The PDK used here is IHP SG13G2 with a modified .lib file: the timing, capacitance and power values were changed, while the .lef, .gds and wire RC files are unchanged. All results below are for the modified .lib, and differ from what the original PDK gives.

===== src/rtl/tx_sched_pkg.sv =====
// Shared types and constants for the MAC transmit frame scheduler.
// State encoding matches the values seen on debug taps.
package tx_sched_pkg;

    typedef enum logic [2:0] {
        StIdle    = 3'd0,
        StWaitAck = 3'd1,
        StSend    = 3'd2,
        StDrain   = 3'd3,
        StIfg     = 3'd4
    } tx_state_e;

    localparam int unsigned EthMinLen   = 60;
    localparam int unsigned EthMaxLen   = 1514;
    localparam int unsigned EthJumboLen = 9014;

    // Byte counter wide enough for standard or jumbo frames.
    function automatic int unsigned cnt_width(input bit jumbo);
        return jumbo ? 16 : 11;
    endfunction

endpackage


===== src/rtl/rr_arbiter.sv =====
// Round-robin arbiter: one-hot grant searching from the source after the last winner.
// The pointer only moves when the grant is actually taken (en_i).
module rr_arbiter #(
    parameter int unsigned NUM_SRC = 2,
    localparam int unsigned PtrW   = $clog2(NUM_SRC)
) (
    input  logic               clk_i,
    input  logic               rst_i,
    input  logic [NUM_SRC-1:0] req_i,
    input  logic               en_i,
    output logic [NUM_SRC-1:0] gnt_o,
    output logic [PtrW-1:0]    gnt_idx_o
);

    logic [PtrW-1:0] ptr_q, ptr_d;
    logic [PtrW-1:0] idx;
    logic            found;

    always_comb begin
        gnt_o     = '0;
        gnt_idx_o = ptr_q;
        found     = 1'b0;
        idx       = '0;
        for (int unsigned i = 1; i <= NUM_SRC; i++) begin
            idx = PtrW'((32'(ptr_q) + i) % NUM_SRC);
            if (!found && req_i[idx]) begin
                found      = 1'b1;
                gnt_o[idx] = 1'b1;
                gnt_idx_o  = idx;
            end
        end
        ptr_d = (en_i && found) ? gnt_idx_o : ptr_q;
    end

    // Reset to the highest index so source 0 wins first.
    always_ff @(posedge clk_i or posedge rst_i) begin
        if (rst_i) begin
            ptr_q <= PtrW'(NUM_SRC - 1);
        end else begin
            ptr_q <= ptr_d;
        end
    end

endmodule


===== src/rtl/tx_frame_scheduler.sv =====
// Shares the byte-wide MAC TX port between NUM_SRC frame sources with per-frame
// round-robin, inter-frame gap, and clean abort on underrun, ack timeout or oversize.
module tx_frame_scheduler
    import tx_sched_pkg::*;
#(
    parameter int unsigned NUM_SRC     = 2,
    parameter int unsigned IFG_CYCLES  = 12,
    parameter int unsigned ACK_TIMEOUT = 1024,
    parameter int unsigned MAX_LEN     = EthMaxLen,
    parameter bit          JUMBO_EN    = 1'b0,
    parameter bit          NO_GEN_CRC  = 1'b0
) (
    input  logic                 tx_clk,
    input  logic                 reset,
    input  logic [8*NUM_SRC-1:0] src_data_i,
    input  logic [NUM_SRC-1:0]   src_valid_i,
    input  logic [NUM_SRC-1:0]   src_last_i,
    output logic [NUM_SRC-1:0]   src_ready_o,
    output logic [7:0]           mac_tx_data_o,
    output logic                 mac_tx_dvld_o,
    input  logic                 mac_tx_ack_i,
    output logic                 conf_tx_en_o,
    output logic                 conf_tx_jumbo_en_o,
    output logic                 conf_tx_no_gen_crc_o,
    output logic [NUM_SRC-1:0]   grant_o,
    output logic                 busy_o,
    output logic                 err_underrun_o,
    output logic                 err_timeout_o,
    output logic                 err_oversize_o
);

    localparam int unsigned PtrW = $clog2(NUM_SRC);
    localparam int unsigned CntW = cnt_width(JUMBO_EN);
    localparam int unsigned TmoW = $clog2(ACK_TIMEOUT + 1);
    localparam int unsigned IfgW = $clog2(IFG_CYCLES + 1);

    localparam logic [CntW-1:0] MaxLenC = CntW'(MAX_LEN);
    localparam logic [TmoW-1:0] TmoLast = TmoW'(ACK_TIMEOUT - 1);
    localparam logic [IfgW-1:0] IfgLast = IfgW'(IFG_CYCLES - 1);

    tx_state_e          state_q, state_d;
    logic [7:0]         data_q, data_d;
    logic               dvld_q, dvld_d;
    logic [NUM_SRC-1:0] grant_q, grant_d;
    logic [PtrW-1:0]    gidx_q, gidx_d;
    logic               last_q, last_d;
    logic [CntW-1:0]    cnt_q, cnt_d;
    logic [TmoW-1:0]    tmo_q, tmo_d;
    logic [IfgW-1:0]    ifg_q, ifg_d;
    logic               under_q, under_d;
    logic               tmo_err_q, tmo_err_d;
    logic               over_q, over_d;
    logic               conf_en_q, conf_jumbo_q, conf_nocrc_q;

    logic [NUM_SRC-1:0] arb_gnt;
    logic [PtrW-1:0]    arb_idx;
    logic               arb_en;
    logic               pop, go_ifg, go_drain;
    logic               cur_valid, cur_last;
    logic [7:0]         cur_data;

    rr_arbiter #(
        .NUM_SRC (NUM_SRC)
    ) u_arb (
        .clk_i     (tx_clk),
        .rst_i     (reset),
        .req_i     (src_valid_i),
        .en_i      (arb_en),
        .gnt_o     (arb_gnt),
        .gnt_idx_o (arb_idx)
    );

    assign cur_valid = src_valid_i[gidx_q];
    assign cur_last  = src_last_i[gidx_q];
    assign cur_data  = src_data_i[{gidx_q, 3'b000} +: 8];

    always_comb begin
        state_d     = state_q;
        data_d      = data_q;
        dvld_d      = dvld_q;
        grant_d     = grant_q;
        gidx_d      = gidx_q;
        last_d      = last_q;
        cnt_d       = cnt_q;
        tmo_d       = tmo_q;
        ifg_d       = ifg_q;
        under_d     = 1'b0;
        tmo_err_d   = 1'b0;
        over_d      = 1'b0;
        src_ready_o = '0;
        arb_en      = 1'b0;
        pop         = 1'b0;
        go_ifg      = 1'b0;
        go_drain    = 1'b0;

        unique case (state_q)
            StIdle: begin
                if (|src_valid_i) begin
                    arb_en      = 1'b1;
                    src_ready_o = arb_gnt;
                    data_d      = src_data_i[{arb_idx, 3'b000} +: 8];
                    last_d      = src_last_i[arb_idx];
                    grant_d     = arb_gnt;
                    gidx_d      = arb_idx;
                    dvld_d      = 1'b1;
                    cnt_d       = CntW'(1);
                    tmo_d       = '0;
                    state_d     = StWaitAck;
                end
            end
            StWaitAck: begin
                if (mac_tx_ack_i) begin
                    if (last_q) go_ifg = 1'b1;
                    else        pop    = 1'b1;
                end else if (tmo_q == TmoLast) begin
                    tmo_err_d = 1'b1;
                    if (last_q) go_ifg   = 1'b1;
                    else        go_drain = 1'b1;
                end else begin
                    tmo_d = tmo_q + 1'b1;
                end
            end
            StSend: begin
                if (last_q) go_ifg = 1'b1;
                else        pop    = 1'b1;
            end
            StDrain: begin
                src_ready_o[gidx_q] = 1'b1;
                if (cur_valid && cur_last) go_ifg = 1'b1;
            end
            StIfg: begin
                if (ifg_q == IfgLast) state_d = StIdle;
                else                  ifg_d   = ifg_q + 1'b1;
            end
            default: state_d = StIdle;
        endcase

        // An oversize byte is taken from the source and dropped; if it was the
        // source's last byte there is nothing left to drain.
        if (pop) begin
            src_ready_o[gidx_q] = 1'b1;
            if (!cur_valid) begin
                under_d  = 1'b1;
                go_drain = 1'b1;
            end else if (cnt_q == MaxLenC) begin
                over_d = 1'b1;
                if (cur_last) go_ifg   = 1'b1;
                else          go_drain = 1'b1;
            end else begin
                data_d  = cur_data;
                last_d  = cur_last;
                cnt_d   = (cnt_q == '1) ? cnt_q : cnt_q + 1'b1;
                state_d = StSend;
            end
        end

        if (go_drain) begin
            state_d = StDrain;
            dvld_d  = 1'b0;
        end
        if (go_ifg) begin
            state_d = StIfg;
            dvld_d  = 1'b0;
            grant_d = '0;
            ifg_d   = '0;
        end
    end

    always_ff @(posedge tx_clk or posedge reset) begin
        if (reset) begin
            state_q      <= StIdle;
            data_q       <= '0;
            dvld_q       <= 1'b0;
            grant_q      <= '0;
            gidx_q       <= '0;
            last_q       <= 1'b0;
            cnt_q        <= '0;
            tmo_q        <= '0;
            ifg_q        <= '0;
            under_q      <= 1'b0;
            tmo_err_q    <= 1'b0;
            over_q       <= 1'b0;
            conf_en_q    <= 1'b0;
            conf_jumbo_q <= 1'b0;
            conf_nocrc_q <= 1'b0;
        end else begin
            state_q      <= state_d;
            data_q       <= data_d;
            dvld_q       <= dvld_d;
            grant_q      <= grant_d;
            gidx_q       <= gidx_d;
            last_q       <= last_d;
            cnt_q        <= cnt_d;
            tmo_q        <= tmo_d;
            ifg_q        <= ifg_d;
            under_q      <= under_d;
            tmo_err_q    <= tmo_err_d;
            over_q       <= over_d;
            conf_en_q    <= 1'b1;
            conf_jumbo_q <= JUMBO_EN;
            conf_nocrc_q <= NO_GEN_CRC;
        end
    end

    assign mac_tx_data_o        = data_q;
    assign mac_tx_dvld_o        = dvld_q;
    assign grant_o              = grant_q;
    assign busy_o               = (state_q != StIdle);
    assign err_underrun_o       = under_q;
    assign err_timeout_o        = tmo_err_q;
    assign err_oversize_o       = over_q;
    assign conf_tx_en_o         = conf_en_q;
    assign conf_tx_jumbo_en_o   = conf_jumbo_q;
    assign conf_tx_no_gen_crc_o = conf_nocrc_q;

endmodule


===== config.mk =====
export PLATFORM = ihp-sg13g2
export DESIGN_NAME = tx_frame_scheduler
export DESIGN_NICKNAME = d
export VERILOG_FILES = /design/src/rtl/tx_sched_pkg.sv /design/src/rtl/rr_arbiter.sv /design/src/rtl/tx_frame_scheduler.sv
export SDC_FILE = /design/constraint.sdc
export NUM_CORES = 1
export LEC_CHECK = 0
export BUFFER_PORTS_ARGS = -buffer_cell sg13g2_buf_2
export CAP_MARGIN = 0
export CORE_UTILIZATION = 60
export CTS_CLUSTER_SIZE = 7
export DETAILED_ROUTE_END_ITERATION = 12
export LIB_FILES = /design/modified/sg13g2_stdcell_typ_1p20V_25C.lib
export PLACE_DENSITY = 0.82
export SETUP_SLACK_MARGIN = 0.1
export SLEW_MARGIN = 10
export SYNTH_ARGS = -nofsm -noshare
export SYNTH_HDL_FRONTEND = slang
export SYNTH_SLANG_ARGS = --single-unit
export TNS_END_PERCENT = 50

===== constraint.sdc =====
create_clock -name tx_clk -period 1.7 [get_ports tx_clk]
set_input_delay 0.34 -clock tx_clk [delete_from_list [all_inputs] [get_ports tx_clk]]
set_output_delay 0.34 -clock tx_clk [all_outputs]
set_load 0.02 [all_outputs]

===== ihp-sg13g2_excerpts/config.mk =====
# From ihp-sg13g2/config.mk (excerpt)
# A value set with ?= is a default, which the design's own settings replace.
export DONT_USE_CELLS += \
sg13g2_lgcp_1 \
sg13g2_sighold \
sg13g2_slgcp_1 \
sg13g2_dfrbp_2
export MIN_ROUTING_LAYER    ?= Metal2
export MAX_ROUTING_LAYER    ?= Metal5

===== ihp-sg13g2_excerpts/tech.lef =====
# From ihp-sg13g2/lef/sg13g2_tech.lef (excerpt)
LAYER Metal2
  TYPE ROUTING ;
  DIRECTION VERTICAL ;
  PITCH 0.48 ;
  WIDTH 0.20 ;
END Metal2
LAYER Metal3
  TYPE ROUTING ;
  DIRECTION HORIZONTAL ;
  PITCH 0.42 ;
  WIDTH 0.20 ;
END Metal3
LAYER Metal4
  TYPE ROUTING ;
  DIRECTION VERTICAL ;
  PITCH 0.48 ;
  WIDTH 0.20 ;
END Metal4
LAYER Metal5
  TYPE ROUTING ;
  DIRECTION HORIZONTAL ;
  PITCH 0.42 ;
  WIDTH 0.20 ;
END Metal5
# From ihp-sg13g2/lef/sg13g2_stdcell.lef (excerpt)
SITE CoreSite
  CLASS CORE ;
  SIZE 0.48 BY 3.78 ;
END CoreSite

===== ihp-sg13g2_excerpts/setRC.tcl =====
# From ihp-sg13g2/setRC.tcl (excerpt)
# kohm/um and pF/um, for estimates until the routed wires are extracted.
set_layer_rc -layer Metal2 -resistance 2.53519E-03 -capacitance 1.69121E-04
set_layer_rc -layer Metal3 -resistance 1.54329E-03 -capacitance 1.82832E-04
set_layer_rc -layer Metal4 -resistance 6.31424E-04 -capacitance 1.66454E-04
set_layer_rc -layer Metal5 -resistance 6.84051E-04 -capacitance 8.57431E-05
set_wire_rc -signal -resistance 2.07259E-03 -capacitance 1.73072E-04
set_wire_rc -clock -resistance 2.48603E-03 -capacitance 1.44812E-04

===== ihp-sg13g2_excerpts/modified/cells.lib =====
/* modified .lib: these are not the original PDK's values */
/* An excerpt, not the whole library; the values are the modified ones that the flow read. It holds,
   for a selection of cell families, the type with the most total area after synthesis (run 1). It
   also covers part of the worst setup path after synthesis (run 1). Some of that path's arcs have
   their delay table, with only the index points near the path's slews and loads. The other tables
   are samples, cut to their first index points. Other cells, attributes and tables are omitted. */
/* /design/modified/sg13g2_stdcell_typ_1p20V_25C.lib (modified) */
library (sg13g2_stdcell_typ_1p20V_25C) {
  delay_model : table_lookup;
  capacitive_load_unit (1,pf);
  leakage_power_unit : "1pW";
  time_unit : "1ns";
  voltage_unit : "1V";
  nom_voltage : 1.2;
  power_lut_template (POWER_7x7ds1) {
    variable_1 : input_transition_time;
    variable_2 : total_output_net_capacitance;
  }
  lu_table_template (TIMING_DELAY_7x7ds1) {
    variable_1 : input_net_transition;
    variable_2 : total_output_net_capacitance;
  }
  power_lut_template (passive_POWER_7x1ds1) {
    variable_1 : input_transition_time;
  }
  cell (sg13g2_a21oi_1) {
    area : 9.072;
    cell_leakage_power : 62.9624;
    pin (Y) {
      direction : "output";
      function : "!((A1*A2)+B1)";
      max_capacitance : 0.3;
      internal_power () {
        related_pin : "B1";
        rise_power (POWER_7x7ds1) {
          index_1 ("0.0186, 0.0966, 0.174");
          index_2 ("0.001, 0.0234, 0.039");
          values ( \
            "0.00194021, 0.00232732, 0.00229161", \
            "0.00188878, 0.00211201, 0.00215356", \
            "0.00202201, 0.00204578, 0.00209726" \
          );
        }
      }
    }
    pin (A1) {
      direction : "input";
      capacitance : 0.00244128;
    }
    pin (A2) {
      direction : "input";
      capacitance : 0.00247009;
    }
    pin (B1) {
      direction : "input";
      capacitance : 0.00233141;
    }
  }
  cell (sg13g2_a21oi_2) {
    area : 14.5152;
    pin (Y) {
      direction : "output";
      function : "!((A1*A2)+B1)";
      max_capacitance : 0.6;
      timing () {
        related_pin : "A2";
        timing_sense : negative_unate;
        timing_type : combinational;
        cell_rise (TIMING_DELAY_7x7ds1) {
          index_1 ("0.0186, 0.0966");
          index_2 ("0.001, 0.0468");
          values ( \
            "0.0290674, 0.105862", \
            "0.0447727, 0.124748" \
          );
        }
      }
    }
    pin (A1) {
      direction : "input";
      capacitance : 0.00470856;
    }
    pin (A2) {
      direction : "input";
      capacitance : 0.00492503;
    }
    pin (B1) {
      direction : "input";
      capacitance : 0.00456849;
    }
  }
  cell (sg13g2_and2_1) {
    area : 9.072;
    cell_leakage_power : 97.7031;
    pin (X) {
      direction : "output";
      function : "(A*B)";
      max_capacitance : 0.3;
      timing () {
        related_pin : "B";
        timing_sense : positive_unate;
        timing_type : combinational;
        cell_fall (TIMING_DELAY_7x7ds1) {
          index_1 ("0.0186, 0.0966, 0.174");
          index_2 ("0.001, 0.0234, 0.039");
          values ( \
            "0.0393247, 0.0754976, 0.0979315", \
            "0.0623142, 0.0992109, 0.121737", \
            "0.0773517, 0.115111, 0.137714" \
          );
        }
      }
    }
    pin (A) {
      direction : "input";
      capacitance : 0.00302565;
    }
    pin (B) {
      direction : "input";
      capacitance : 0.00301798;
    }
  }
  cell (sg13g2_buf_8) {
    area : 23.5872;
    cell_leakage_power : 297.857;
    pin (X) {
      direction : "output";
      function : "A";
      max_capacitance : 2.4;
      timing () {
        related_pin : "A";
        timing_sense : positive_unate;
        timing_type : combinational;
        cell_rise (TIMING_DELAY_7x7ds1) {
          index_1 ("0.0186, 0.0966, 0.174");
          index_2 ("0.001, 0.1872");
          values ( \
            "0.0435789, 0.100395", \
            "0.0730692, 0.130802", \
            "0.0922553, 0.15152" \
          );
        }
      }
    }
    pin (A) {
      direction : "input";
      capacitance : 0.0099363;
    }
  }
  cell (sg13g2_dfrbpq_1) {
    area : 48.9888;
    cell_leakage_power : 357.361;
    pin (Q) {
      direction : "output";
      function : "IQ";
      max_capacitance : 0.3;
      timing () {
        related_pin : "CLK";
        timing_sense : non_unate;
        timing_type : rising_edge;
        cell_rise (TIMING_DELAY_7x7ds1) {
          index_1 ("0.0186, 0.0966, 0.174");
          index_2 ("0.001, 0.0234");
          values ( \
            "0.114108, 0.161736", \
            "0.141535, 0.189582", \
            "0.160273, 0.208232" \
          );
        }
      }
    }
    pin (CLK) {
      direction : "input";
      capacitance : 0.00318513;
      internal_power () {
        rise_power (passive_POWER_7x1ds1) {
          index_1 ("0.0186, 0.0966, 0.174");
          values ( \
            "0.00784323, 0.00756895, 0.0075877" \
          );
        }
      }
    }
    pin (D) {
      direction : "input";
      capacitance : 0.00163256;
    }
    pin (RESET_B) {
      direction : "input";
      capacitance : 0.00584966;
    }
    ff (IQ,IQN) {
      clear : "RESET_B'";
      clocked_on : "CLK";
      next_state : "D";
    }
  }
  cell (sg13g2_inv_1) {
    area : 5.4432;
    cell_leakage_power : 26.4613;
    pin (Y) {
      direction : "output";
      function : "!(A)";
      max_capacitance : 0.3;
      timing () {
        related_pin : "A";
        timing_sense : negative_unate;
        timing_type : combinational;
        cell_rise (TIMING_DELAY_7x7ds1) {
          index_1 ("0.0186, 0.0966, 0.174");
          index_2 ("0.001, 0.0234");
          values ( \
            "0.0158348, 0.0653706", \
            "0.0306717, 0.0980818", \
            "0.0380837, 0.123993" \
          );
        }
      }
    }
    pin (A) {
      direction : "input";
      capacitance : 0.0026954;
    }
  }
  cell (sg13g2_mux2_1) {
    area : 18.144;
    cell_leakage_power : 100.999;
    pin (X) {
      direction : "output";
      function : "(!S*A0)+(S*A1)";
      max_capacitance : 0.3;
      timing () {
        related_pin : "A0";
        timing_sense : positive_unate;
        timing_type : combinational;
        cell_rise (TIMING_DELAY_7x7ds1) {
          index_1 ("0.0186, 0.0966");
          index_2 ("0.001, 0.0234");
          values ( \
            "0.0738744, 0.139909", \
            "0.107082, 0.173428" \
          );
        }
      }
    }
    pin (A0) {
      direction : "input";
      capacitance : 0.00305861;
    }
    pin (A1) {
      direction : "input";
      capacitance : 0.00317307;
    }
    pin (S) {
      direction : "input";
      capacitance : 0.00555534;
    }
  }
  cell (sg13g2_nand2_1) {
    area : 7.2576;
    cell_leakage_power : 60.1217;
    pin (Y) {
      direction : "output";
      function : "!(A*B)";
      max_capacitance : 0.3;
      timing () {
        related_pin : "B";
        timing_sense : negative_unate;
        timing_type : combinational;
        cell_fall (TIMING_DELAY_7x7ds1) {
          index_1 ("0.0186, 0.0966");
          index_2 ("0.001, 0.0234");
          values ( \
            "0.0273475, 0.0999765", \
            "0.0465616, 0.128747" \
          );
        }
      }
    }
    pin (A) {
      direction : "input";
      capacitance : 0.0026262;
    }
    pin (B) {
      direction : "input";
      capacitance : 0.00271009;
    }
  }
  cell (sg13g2_nand3b_1) {
    area : 12.7008;
    pin (Y) {
      direction : "output";
      function : "!(!A_N*B*C)";
      max_capacitance : 0.3;
      timing () {
        related_pin : "B";
        timing_sense : negative_unate;
        timing_type : combinational;
        cell_fall (TIMING_DELAY_7x7ds1) {
          index_1 ("0.0186, 0.0966");
          index_2 ("0.001, 0.0234, 0.039");
          values ( \
            "0.0438606, 0.150088, 0.222881", \
            "0.0632018, 0.176232, 0.249387" \
          );
        }
      }
    }
    pin (A_N) {
      direction : "input";
      capacitance : 0.00202253;
    }
    pin (B) {
      direction : "input";
      capacitance : 0.00270551;
    }
    pin (C) {
      direction : "input";
      capacitance : 0.00272075;
    }
  }
  cell (sg13g2_nor2_1) {
    area : 7.2576;
    cell_leakage_power : 58.0465;
    pin (Y) {
      direction : "output";
      function : "!(A+B)";
      max_capacitance : 0.3;
      timing () {
        related_pin : "A";
        timing_sense : negative_unate;
        timing_type : combinational;
        cell_rise (TIMING_DELAY_7x7ds1) {
          index_1 ("0.0186, 0.0966");
          index_2 ("0.001, 0.0234, 0.039");
          values ( \
            "0.0230713, 0.0951044, 0.144483", \
            "0.0360858, 0.112222, 0.161767" \
          );
        }
      }
    }
    pin (A) {
      direction : "input";
      capacitance : 0.0031319;
    }
    pin (B) {
      direction : "input";
      capacitance : 0.00300663;
    }
  }
  cell (sg13g2_o21ai_1) {
    area : 9.072;
    cell_leakage_power : 60.7872;
    pin (Y) {
      direction : "output";
      function : "!((A1+A2)*B1)";
      max_capacitance : 0.3;
      timing () {
        related_pin : "A2";
        timing_sense : negative_unate;
        timing_type : combinational;
        cell_rise (TIMING_DELAY_7x7ds1) {
          index_1 ("0.0186, 0.0966");
          index_2 ("0.001, 0.0234");
          values ( \
            "0.0508809, 0.188237", \
            "0.0764707, 0.219233" \
          );
        }
      }
      internal_power () {
        related_pin : "B1";
        rise_power (POWER_7x7ds1) {
          index_1 ("0.0186, 0.0966");
          index_2 ("0.001, 0.0234, 0.039");
          values ( \
            "0.00179519, 0.00233957, 0.00233149", \
            "0.00163261, 0.00208938, 0.00213069" \
          );
        }
      }
    }
    pin (A1) {
      direction : "input";
      capacitance : 0.00310183;
    }
    pin (A2) {
      direction : "input";
      capacitance : 0.00307335;
    }
    pin (B1) {
      direction : "input";
      capacitance : 0.00295286;
    }
  }
  cell (sg13g2_or2_1) {
    area : 9.072;
    cell_leakage_power : 83.8734;
    pin (X) {
      direction : "output";
      function : "(A+B)";
      max_capacitance : 0.3;
      timing () {
        related_pin : "A";
        timing_sense : positive_unate;
        timing_type : combinational;
        cell_rise (TIMING_DELAY_7x7ds1) {
          index_1 ("0.0186, 0.0966, 0.174");
          index_2 ("0.001, 0.0234, 0.039");
          values ( \
            "0.040584, 0.0880855, 0.119357", \
            "0.0673419, 0.11522, 0.14653", \
            "0.0845978, 0.133102, 0.164382" \
          );
        }
      }
    }
    pin (A) {
      direction : "input";
      capacitance : 0.00293781;
    }
    pin (B) {
      direction : "input";
      capacitance : 0.00273357;
    }
  }
  cell (sg13g2_tiehi) {
    area : 7.2576;
    cell_leakage_power : 38.3236;
    pin (L_HI) {
      direction : "output";
      function : "1";
    }
  }
  cell (sg13g2_xnor2_1) {
    area : 14.5152;
    cell_leakage_power : 120.756;
    pin (Y) {
      direction : "output";
      function : "!(A^B)";
      max_capacitance : 0.3;
      timing () {
        related_pin : "A";
        timing_sense : non_unate;
        timing_type : combinational;
        cell_rise (TIMING_DELAY_7x7ds1) {
          index_1 ("0.0186, 0.0966");
          index_2 ("0.001, 0.0234, 0.039");
          values ( \
            "0.0348135, 0.119306, 0.176862", \
            "0.0524402, 0.139893, 0.197683" \
          );
        }
      }
    }
    pin (A) {
      direction : "input";
      capacitance : 0.00635262;
    }
    pin (B) {
      direction : "input";
      capacitance : 0.00574979;
    }
  }
}

Results with the modified .lib:
# After elaboration in Yosys (flattened, before gate mapping)
# Cells that the tools add are included.
# word_totals
ff_bits,47
in_bits,23
word_cells,157
# classes
n_addsub,5
order_cmp,7
eq_ne,13
n_shift,2
n_mux,92
bitwise,2
n_reduce_logical,22
# ops
op,n
11-bit 2-to-1 mux,9
1-bit 2-to-1 mux,53
8-bit 2-to-1 mux,5
16-bit by 5-bit variable part select with 8-bit output,2
"11-bit by 1-bit adder with 11-bit output, second input constant",2
"11-bit == test, second input constant",2
11-bit case mux with 2 select lines,1
3-bit 2-to-1 mux,7
2-bit 2-to-1 mux,7
4-bit 2-to-1 mux,3
"11-bit by 10-bit == test with 1-bit output, second input constant",1
3-bit case mux with 3 select lines,1
3-bit nonzero test,3
"1-bit by 2-bit < comparator with 1-bit output, second input constant",4
"2-bit inequality test, second input constant",4
2-bit AND reduction,4
2-bit nonzero test,4
"3-bit by 2-bit == test with 1-bit output, second input constant",2
1-bit logical AND,6
"4-bit by 1-bit adder with 4-bit output, second input constant",1
"4-bit == test, second input constant",1
"4-bit inequality test, second input constant",1
2-bit bitwise OR,2
2-bit case mux with 2 select lines,1
12 further kinds,17

# Longest topological paths before layout
# Gate-level depths: netlist (run 1).
# logic_depth
depth_word,14
ltp_mapped,8
ltp_nobuf,5

# Modules after synthesis
# From an unflattened synthesis (run 1), not the netlist that was laid out.
# unflattened
cells_unflattened,309
area_unflattened_um2,4887.5
# modules_own_cells
module,n_inst,cells_each,area_each_um2
tx_frame_scheduler,1,299,4762.3
rr_arbiter,1,10,125.2

# Worst setup path after synthesis (run 1)
# Ideal clock, no wire load.
# synth_path
path_type,input-to-output
start,in mac_tx_ack_i
end,out src_ready_o[0]
arrival_time_ps,780
t_required_ps,1360
path_slack_ps,580
path_stages,5
path_buffers,0
cell_sequence,nand3b_1 -> a21oi_2 -> nand2_1 -> and2_1 -> o21ai_1
# synth_via
elab_chain_cells,3
# synth_rtl
element,line,rtl
start: declaration,tx_frame_scheduler.sv:21,"input logic mac_tx_ack_i,"
1-bit 2-to-1 mux,tx_frame_scheduler.sv:112,if (mac_tx_ack_i) begin
1-bit case mux with 2 select lines,tx_frame_scheduler.sv:96,unique case (state_q)
2-bit 2-to-1 mux,tx_frame_scheduler.sv:140,if (pop) begin
end: declaration,tx_frame_scheduler.sv:18,"output logic [NUM_SRC-1:0] src_ready_o,"
# No other way between the ends.

# Worst setup path in the final report (run 1)
# layout_path
start,reg state_q[1]
end,out src_ready_o[0]
# layout_via
elab_chain_cells,4
elab_cells_between_ends,8
cone_classes,eq/ne: 3; mux: 3; bitwise: 1; reduce/logical: 1
# layout_rtl
element,line,rtl
start: declaration,tx_frame_scheduler.sv:41,"tx_state_e state_q, state_d;"
start signal: assignment,tx_frame_scheduler.sv:171,state_q <= StIdle;
start signal: assignment,tx_frame_scheduler.sv:187,state_q <= state_d;
3-bit by 2-bit == test with 1-bit output / 3-bit zero test (equally long branches),tx_frame_scheduler.sv:96,
2-bit case mux with 2 select lines,tx_frame_scheduler.sv:96,
2-bit bitwise OR (no source line),--,
2-bit 2-to-1 mux (*),tx_frame_scheduler.sv:140,
# Every way passes the cells marked *; elsewhere a longest branch is shown, timed or not.

# Cells and area after synthesis (run 1), for the excerpt's cell types
# synth_cell_usage
cell_type,n,area_um2
dfrbpq_1,47,2302.5
o21ai_1,36,326.6
a21oi_1,20,181.4
inv_1,30,163.3
nand2_1,18,130.6
and2_1,11,99.8
mux2_1,5,90.7
nand3b_1,7,88.9
nor2_1,12,87.1
buf_8,3,70.8
or2_1,7,63.5
xnor2_1,2,29.0
a21oi_2,1,14.5
tiehi,1,7.3
types not in the excerpt (22),97,1092.1
total,297,4748.1

# Slew, load and delay along the worst setup path after synthesis (run 1)
# Ideal clock, no wire load.
# synth_path_start
path_type,input-to-output
input_arrival_ns,0.3400
# synth_path_arcs
cell_type,arc,edges,input_transition_ns,output_load_pF,arc_delay_ns
nand3b_1,B->Y,rise->fall,0.0000,0.0071,0.0677
a21oi_2,A2->Y,fall->rise,0.0679,0.0242,0.0789
nand2_1,B->Y,rise->fall,0.0729,0.0089,0.0687
and2_1,B->X,fall->fall,0.0521,0.0058,0.0570
o21ai_1,A2->Y,fall->rise,0.0192,0.0200,0.1676
# synth_capture
arrival_time_ns,0.7800
t_required_ns,1.3600
path_slack_ns,0.5800

Results with the modified .lib:
==> flow_metrics.py, run 1 <==
metrics = {
    "logic_synthesis": {
        "synth-compound-area-share_pct": 18.0,
        "synth_mux_area_share_pct": 1.91,
        "ys.flop_type": "dfrbpq_1",
        "yosys.area_share.simple_pct": 23.3,
        "synth_area_um2": 4750,
        "ys_types": 36,
        "synth_xor_area_share_pct": 0.611,
        "yosys.area.top_type_share_pct": 48.5,
        "yosysWarnings": 1,
        "synth_seq_cells": 47,
        "seq_area_frac_synth_pct": 48.5,
        "synth_cells": 297,
        "syn_avg_cell_area_um2": 16.0,
        "synth_comb_area_leader": "simple AND/OR/NAND/NOR gates",
        "synth.largest_area_cell": "dfrbpq_1",
        "synth.area.top_cells": "dfrbpq_1 (48%), o21ai_1 (6.9%), a21oi_1 (3.8%)",
    },
    "clock_network": {
        "cts_tree": "built",
        "ctsResizeCount": 0,
        "insertion_delay_ps": 180,
        "htree_num_levels": 3,
        "ctsHoldBuffers": 0,
        "cts_setup_buffers": 0,
        "cts_buffer_depth": 2,
        "cts_sinks": 47,
        "cts_root_buffer": "buf_4",
        "clk_pin_slew_ps": 40,
        "numCtsBuffers": 9,
    },
    "sta": {
        "worstMarginPinSlew_ps": 340,
        "maxSlewHeadroom_pct": 86.4,
        "fin_crit_ps": 1390,
        "fin_skew_ps": 5.47,
        "setup_violations": 0,
        "setup-tns-final_ps": 0,
        "max_freq_ghz": 0.721,
        "drv_fanout": 0,
        "rsz0062_at_grt": "no",
        "drv_slew": 0,
        "hold_viol_final": 0,
        "setup_slack_ps": 314,
        "post-route-period-util_pct": 81.5,
    },
    "grt": {
        "grt_pass1_wl_um": 13600,
        "grt_max_degree": 9,
        "first_global_vias": 2240,
        "grt_use_total_pct": 7.72,
        "grt.overflow.total": 0,
        "antenna_found_initial": 0,
    },
    "setup_path": {
        "crit_chain": "buf_1 -> nor3_1 -> nand3_1 -> o21ai_1 -> buf_2",
        "cp-endpoint": "src_ready_o[0]",
        "crit_type": "reg -> out",
        "end_kind": "output pin",
        "worst-endpoint-arrival_ps": 1050,
        "r2r-end": "mac_tx_data_o[5]",
        "critPathLaunch": "state_q[1]",
        "slowest_stage": "nand3_1",
        "startpoint_type": "flop",
        "worst-path-max-fanout": 8,
        "reg2reg_depth": 7,
        "max_stage_delay_ps": 270,
        "rrSetupSlack_ps": 640,
        "rr_startpoint": "state_q[1]",
        "required_ps": 1360,
    },
    "die": {
        "dieArea_um2": 15400,
        "rows": 23,
        "io_pins": 43,
        "tap-cell-count": 0,
        "core_um2": 7680,
        "die_h_um": 124,
        "initial_core_util_pct": 61.8,
        "die_w_um": 124,
    },
    "layout": {
        "instances_no_fill": 352,
        "n_antenna_cell": 0,
        "area_growth_pct": 9.40,
        "nets": 376,
        "layout_common_cells": "dfrbpq_1 (47), buf_2 (41), o21ai_1 (36)",
        "drive_gt1_share_pct": 16.2,
        "n_fill_cell": 389,
        "final_common_cell": "dfrbpq_1",
        "final_area_um2": 5190,
        "fin_util_pct": 67.7,
    },
    "detailed_routing": {
        "drc_errors": 0,
        "ant_nets": 0,
        "dr.first_iter.drc_count": 153,
        "via_per_inst": 6.46,
        "num_vias": 2274,
        "dr.pass1.iters": 4,
        "wl_um": 8290,
        "routedWlPerCell_um": 23.6,
    },
    "place": {
        "place.gp.congestion": 0.509,
        "port_buffers": 40,
        "placed_area_um2": 5050,
        "place_ws_ps": 529,
        "dp.cells": 342,
        "dp_hpwl_um": 6280,
    },
    "power": {
        "p_leak_nw": 115,
        "ir_drop_mv": 6.73,
        "powerDensity_nw_per_um2": 543,
    },
    "worst_hold_path": {
        "hold_path.class": "reg -> reg",
    },
    "outcome": {
        "status": "finished clean",
    },
    "flow_run": {
        "maxCapViolations": 0,
    },
}
==> report_power, final <==
part	switching [mW]	total, mW	internal (mW)
Clock	0.252	0.397	0.145
Combinational	0.609	0.947	0.338
Sequential	0.148	1.47	1.33
==> cells by family after synthesis <==
kind of cell,count (synthesis)
compound gates,82
simple gates,116
xor+xnor,2
flops,47
other cells,2
buf+inv,43
mux,5
==> synth_stat cells (all sizes together), types with 7 or more instances <==
master	instances
a21o	8
inv	30
a21oi	21
nand3	11
buf	13
a221oi	12
nor3	7
and2	11
nand2	18
nor2	13
or2	8
nand2b	14
o21ai	36
nand3b	7
nand4	7
dfrbpq	47
==> flip-flops by register name, summed over array words and instances, names as in the netlist <==
name            cells
err_timeout_o       1
last_q              1
u_arb.ptr_q         1
ifg_q               4
mac_tx_dvld_o       1
conf_tx_en_o        1
err_underrun_o      1
err_oversize_o      1
tmo_q              11
cnt_q              11
grant_o             2
state_q             3
mac_tx_data_o       8
gidx_q              1
==> how the worst min path moves through the flow <==
stage               from  slack [ps]   endpoint  cells after the start
3_3_place_gp   tmo_q[10]         190  tmo_q[10]                      2
6_report       tmo_q[10]         200  tmo_q[10]                      2
5_1_grt        tmo_q[10]         210  tmo_q[10]                      2
2_1_floorplan  tmo_q[10]         180  tmo_q[10]                      2
3_5_place_dp   tmo_q[10]         190  tmo_q[10]                      2
4_1_cts        tmo_q[10]         200  tmo_q[10]                      2
==> critical path: cells and delay by family, from the launching register on <==
kind / cells / cell delay (ps)
buf+inv: 2 / 190
compound gates: 1 / 80
flops: 1 / 140
simple gates: 2 / 470
==> area by class of cell <==
| class | count | area (um2) | area share [%] |
|---|---|---|---|
| sequential | 47 | 2300 | 44.3 |
| multi-input combinational | 205 | 2080 | 40.1 |
| tie | 3 | 21.8 | 0.419 |
| timing repair buffer | 57 | 486 | 9.36 |
| inverter | 30 | 163 | 3.14 |
| clock buffer | 10 | 140 | 2.69 |
==> routing by layer <==
layer   vias up  part of all wire, %  routed length (um)  global-route usage (%)
Metal3       66                   41                3400                    11.1
Metal5        -                    0                   0                       0
Metal2     1021                   56                4610                    21.1
Metal4        0                  3.4                 286                       0
Metal1     1187                    -                   -                       -
==> metrics by stage <==
| step | total power [mW] | hold slack [ps] |
|---|---|---|
| detailed placement | 2.42 | 193 |
| global route | 3.01 | 212 |
| finish | 2.82 | 198 |
| floorplan | 2.19 | 177 |
| CTS | 2.82 | 202 |
| global placement | 2.39 | 185 |
Note: power is estimated with default switching activity, not from simulation.
==> run 2, diff against run 1 <==
--- a/config.mk
+++ b/config.mk
@@ -7,11 +7,11 @@
 export LEC_CHECK = 0
 export BUFFER_PORTS_ARGS = -buffer_cell sg13g2_buf_2
 export CAP_MARGIN = 0
-export CORE_UTILIZATION = 60
+export CORE_UTILIZATION = 52
 export CTS_CLUSTER_SIZE = 7
 export DETAILED_ROUTE_END_ITERATION = 12
 export LIB_FILES = /design/modified/sg13g2_stdcell_typ_1p20V_25C.lib
-export PLACE_DENSITY = 0.82
+export PLACE_DENSITY = 0.75
 export SETUP_SLACK_MARGIN = 0.1
 export SLEW_MARGIN = 10
 export SYNTH_ARGS = -nofsm -noshare
==> constraint.sdc (replaced) <==
create_clock -name tx_clk -period 1.1 [get_ports tx_clk]
set_input_delay 0.22 -clock tx_clk [delete_from_list [all_inputs] [get_ports tx_clk]]
set_output_delay 0.22 -clock tx_clk [all_outputs]
set_load 0.02 [all_outputs]
Results with the modified .lib:
==> run 2 against run 1 <==
Effect of this change:
- register-to-register slack got worse by 470 ps
- die area up 11%
- sequential cell count stayed put
- final area rose by 2.3%
- sequential share of layout area decreased by 0.93 points
- clock skew is 1.0 ps lower
- clock power up 55%
- non-clock buffer count up 13
- core utilization decreased by 6.0 points
- largest cell class unchanged
==> flow_metrics.py, run 2 (synthesis results as in run 1) <==
metrics = {
    "outcome": {
        "status": "finished clean",
    },
    "grt": {
        "grt_use_total_pct": 7.08,
        "grt.overflow.total": 0,
        "grt_max_degree": 9,
        "antenna_found_initial": 0,
        "grt_pass1_wl_um": 13900,
        "first_global_vias": 2320,
    },
    "die": {
        "core_um2": 8620,
        "die_w_um": 131,
        "dieArea_um2": 17000,
        "io_pins": 43,
        "rows": 24,
        "die_h_um": 131,
        "initial_core_util_pct": 55.1,
        "tap-cell-count": 0,
    },
    "clock_network": {
        "insertion_delay_ps": 180,
        "cts_tree": "built",
        "ctsHoldBuffers": 0,
        "clk_pin_slew_ps": 40,
        "numCtsBuffers": 9,
        "cts_buffer_depth": 2,
        "cts_root_buffer": "buf_4",
        "htree_num_levels": 3,
        "cts_sinks": 47,
    },
    "layout": {
        "nets": 389,
        "n_fill_cell": 457,
        "drive_gt1_share_pct": 18.4,
        "final_area_um2": 5310,
        "area_growth_pct": 11.9,
        "layout_common_cells": "buf_2 (45), dfrbpq_1 (45), o21ai_1 (36)",
        "n_antenna_cell": 0,
        "instances_no_fill": 365,
    },
    "detailed_routing": {
        "ant_nets": 0,
        "wl_metal3_um": 3930,
        "metal4_length_um": 235,
        "via_per_inst": 6.37,
        "routedWlPerCell_um": 23.6,
        "dr.pass1.iters": 4,
        "dr.first_iter.drc_count": 139,
        "maxUsedRoutingLayer": "Metal5",
        "drc_errors": 0,
        "num_vias": 2326,
        "drt-metal2-wl_um": 4420,
        "wl_um": 8630,
    },
    "setup_path": {
        "required_ps": 880,
        "startpoint_type": "flop",
        "crit_type": "reg -> out",
        "end_kind": "output pin",
        "worst-endpoint-arrival_ps": 800,
        "worst-path-max-fanout": 6,
    },
    "sta": {
        "fin_skew_ps": 4.46,
        "maxSlewHeadroom_pct": 91.0,
        "max_freq_ghz": 0.982,
        "fin_crit_ps": 1020,
        "worstMarginPinSlew_ps": 226,
        "drv_slew": 0,
        "rsz0062_at_grt": "yes",
        "drv_fanout": 0,
        "hold_viol_final": 0,
        "setup_violations": 0,
        "setup_slack_ps": 81.5,
        "post-route-period-util_pct": 92.6,
        "setup-tns-final_ps": 0,
    },
    "power": {
        "ir_drop_mv": 8.29,
        "finalPower_mw": 4.44,
        "powerDensity_nw_per_um2": 836,
        "p_leak_nw": 148,
    },
    "place": {
        "dp.cells": 350,
        "place.gp.congestion": 0.541,
        "port_buffers": 40,
        "place_ws_ps": 104,
        "placed_area_um2": 5120,
        "dp_hpwl_um": 6480,
    },
    "worst_hold_path": {
        "hold_path.class": "in -> reg",
    },
    "flow_run": {
        "maxCapViolations": 0,
    },
}
-- run 2: cell type report --
cell class                      count  area, um2  share of cell area (%)
Clock buffer                       10        140                    2.63
Inverter                           30        165                    3.11
Tie cell                            3       21.8                   0.410
Timing Repair Buffer               70        588                    11.1
Sequential cell                    47       2310                    43.4
Multi-Input combinational cell    205       2090                    39.4
-- run 2: final timing paths --
kind                                  start               end  slack (ps)  cells past startpoint
max                              state_q[0]    src_ready_o[1]          80                      5
min                           src_data_i[0]  mac_tx_data_o[0]         140                      3
max reg2reg                        tmo_q[0]          tmo_q[0]         170                      6
min reg2reg                mac_tx_data_o[3]  mac_tx_data_o[3]         200                      2
max in group asynchronous             reset         tmo_q[10]         590                      4
min in group asynchronous             reset      conf_tx_en_o         230                      2
-- run 2: where the power goes --
| part | switching (mW) | total [mW] | internal (mW) |
|---|---|---|---|
| clock network | 0.393 | 0.617 | 0.224 |
| logic | 0.972 | 1.53 | 0.555 |
| registers | 0.248 | 2.30 | 2.05 |
| total | 1.61 | 4.44 | 2.83 |
-- run 2: what timing repair did --
| action | in CTS | in global routing |
|---|---|---|
| resized for setup | 4 | 3 |
| setup buffers | 2 | 3 |
| endpoints found under the hold margin | 0 | 0 |
| pin swaps | 1 | 1 |
| endpoints found under the setup margin | 2 | 10 |
-- run 2: layer usage --
metal,vias up,track usage (%)
Metal3,55,11.2
Metal5,-,0
Metal2,1054,18.0
Metal4,3,0
Metal1,1214,-
-- run 2: stage by stage --
| step | hold slack (ps) | utilization (%) |
|---|---|---|
| after floorplan | 177 | - |
| after global placement | 184 | 59.4 |
| after detailed placement | 196 | 59.4 |
| after CTS | 132 | 61.3 |
| after global routing | 125 | 61.6 |
| final | 141 | 61.6 |
-- run 2: critical path, stage by stage (launching register included) --
cell	delay (ps)
dfrbpq_2	150
buf_1	60
nor3_2	110
nand3_1	150
o21ai_1	60
buf_2	90
==> run 3, diff against run 2 <==
--- a/config.mk
+++ b/config.mk
@@ -7,9 +7,11 @@
 export LEC_CHECK = 0
 export BUFFER_PORTS_ARGS = -buffer_cell sg13g2_buf_2
 export CAP_MARGIN = 0
+export CORE_MARGIN = 20
 export CORE_UTILIZATION = 52
 export CTS_CLUSTER_SIZE = 7
 export DETAILED_ROUTE_END_ITERATION = 12
+export GPL_TIMING_DRIVEN = 0
 export LIB_FILES = /design/modified/sg13g2_stdcell_typ_1p20V_25C.lib
 export PLACE_DENSITY = 0.75
 export SETUP_SLACK_MARGIN = 0.1
Results with the modified .lib:
==> run 3 against run 2 <==
Effect of this change:
- the run now ends with setup timing unresolved
- combinational power rose by 29%
- register-to-register slack got worse by 210 ps
- worst setup slack got worse by 120 ps
- critical path depth rose by 8
- critical endpoint is now cnt_q[1]
- critical path type is now reg -> reg
==> flow_metrics.py, run 3 (synthesis results as in run 1) <==
metrics = {
    "outcome": {
        "status": "finished, violations left",
        "violations": "setup timing",
    },
    "detailed_routing": {
        "dr.first_iter.drc_count": 155,
        "via_per_inst": 6.24,
        "wl_um": 9840,
        "num_vias": 2507,
        "drc_errors": 0,
        "routedWlPerCell_um": 24.5,
        "dr.pass1.iters": 4,
        "ant_nets": 0,
    },
    "layout": {
        "area_growth_pct": 23.5,
        "final_common_cell": "buf_2",
        "layout_common_cells": "buf_2 (56), dfrbpq_1 (43), buf_1 (42)",
        "instances_no_fill": 402,
        "final_area_um2": 5870,
        "n_antenna_cell": 0,
        "nets": 426,
        "n_fill_cell": 426,
        "drive_gt1_share_pct": 26.9,
        "fin_util_pct": 68.0,
    },
    "sta": {
        "post-route-period-util_pct": 103,
        "worstMarginPinSlew_ps": 218,
        "drv_slew": 0,
        "rsz0062_at_grt": "yes",
        "setup_slack_ps": -35.9,
        "max_freq_ghz": 0.880,
        "whs_ps": 140,
        "fin_crit_ps": 1140,
        "maxSlewHeadroom_pct": 91.3,
        "setup_violations": 16,
        "setup-tns-final_ps": -225,
        "fin_skew_ps": 3.81,
        "hold_viol_final": 0,
        "drv_fanout": 0,
    },
    "place": {
        "dp.cells": 355,
        "place_ws_ps": -94.0,
        "place.gp.congestion": 0.538,
        "port_buffers": 40,
        "placed_area_um2": 5240,
        "dp_hpwl_um": 6880,
    },
    "clock_network": {
        "insertion_delay_ps": 180,
        "numCtsBuffers": 9,
        "ctsHoldBuffers": 0,
        "cts_root_buffer": "buf_4",
        "cts_tree": "built",
        "htree_num_levels": 3,
        "cts_buffer_depth": 2,
        "cts_sinks": 47,
        "clk_pin_slew_ps": 40,
    },
    "grt": {
        "grt.overflow.total": 0,
        "grt_max_degree": 9,
        "grt_use_metal2_pct": 19.6,
        "grt_use_total_pct": 7.56,
        "antenna_found_initial": 0,
        "first_global_vias": 2523,
        "grtUsagemetal3_pct": 11.6,
        "gr-max-usage-layer": "Metal2",
        "grt_pass1_wl_um": 15700,
        "grt_use_metal4_pct": 0.0521,
    },
    "die": {
        "die_w_um": 136,
        "rows": 24,
        "die_h_um": 136,
        "io_pins": 43,
        "core_um2": 8620,
        "initial_core_util_pct": 55.1,
        "tap-cell-count": 0,
        "dieArea_um2": 18400,
    },
    "setup_path": {
        "end_kind": "flop",
        "worst-endpoint-arrival_ps": 1230,
        "worst-path-max-fanout": 5,
        "rrSetupSlack_ps": -40,
        "startpoint_type": "flop",
        "crit_type": "reg -> reg",
        "required_ps": 1200,
    },
    "power": {
        "finalPower_mw": 4.89,
        "p_leak_nw": 131,
        "powerDensity_nw_per_um2": 833,
        "ir_drop_mv": 14.7,
    },
    "worst_hold_path": {
        "hold_path.class": "in -> reg",
    },
    "flow_run": {
        "maxCapViolations": 0,
    },
}
run 3: cell count changes in the layout (fill, tap and decap cells not counted), sizes merged:
cell / delta
buf: +37
run 3: worst max-delay path: stages (launching register included):
cell and delay, ps:
dfrbpq_2 140, buf_8 60, nand3b_1 90, buf_1 70
buf_1 50, buf_1 50, buf_1 50, buf_1 50
buf_1 50, buf_1 50, a21o_2 90, nor2_2 80
mux2_1 170, a21o_1 60
run 3: final cells by class:
type / count / area, um2 / share of cell area [%]
sequential: 47 / 2310 / 39.4
multi-input combinational: 205 / 2200 / 37.4
timing repair buffer: 94 / 840 / 14.3
buffer: 13 / 194 / 3.31
inverter: 30 / 165 / 2.81
clock buffer: 10 / 140 / 2.38
tie: 3 / 21.8 / 0.371
run 3: path summary, 6_finish.rpt:
kind,from,cells past startpoint,endpoint
setup / recovery,state_q[1],13,cnt_q[1]
min in group asynchronous,reset,3,err_oversize_o
max in group asynchronous,reset,5,grant_o[1]
hold reg to reg,tmo_q[10],2,tmo_q[10]
hold / removal,src_data_i[5],3,mac_tx_data_o[5]
setup reg to reg,state_q[1],13,cnt_q[1]
run 3: per-layer routing:
layer / wire [um] / part of all wire, % / up-vias
Metal5: 38 / 0.39 / -
Metal4: 253 / 2.6 / 4
Metal3: 4350 / 44 / 51
Metal2: 5200 / 53 / 1163
Metal1: - / - / 1289
run 3: timing repair:
action | 4_1_cts | 5_1_grt
resized for setup | 30 | 19
pin swaps | 25 | 21
endpoints found under the setup margin | 25 | 40
setup buffers | 32 | 5
run 3: where the power goes:
group | switching (mW) | internal, mW | total (mW)
clock network | 0.402 | 0.224 | 0.626
logic | 1.15 | 0.815 | 1.97
registers | 0.237 | 2.05 | 2.29
total | 1.79 | 3.09 | 4.89
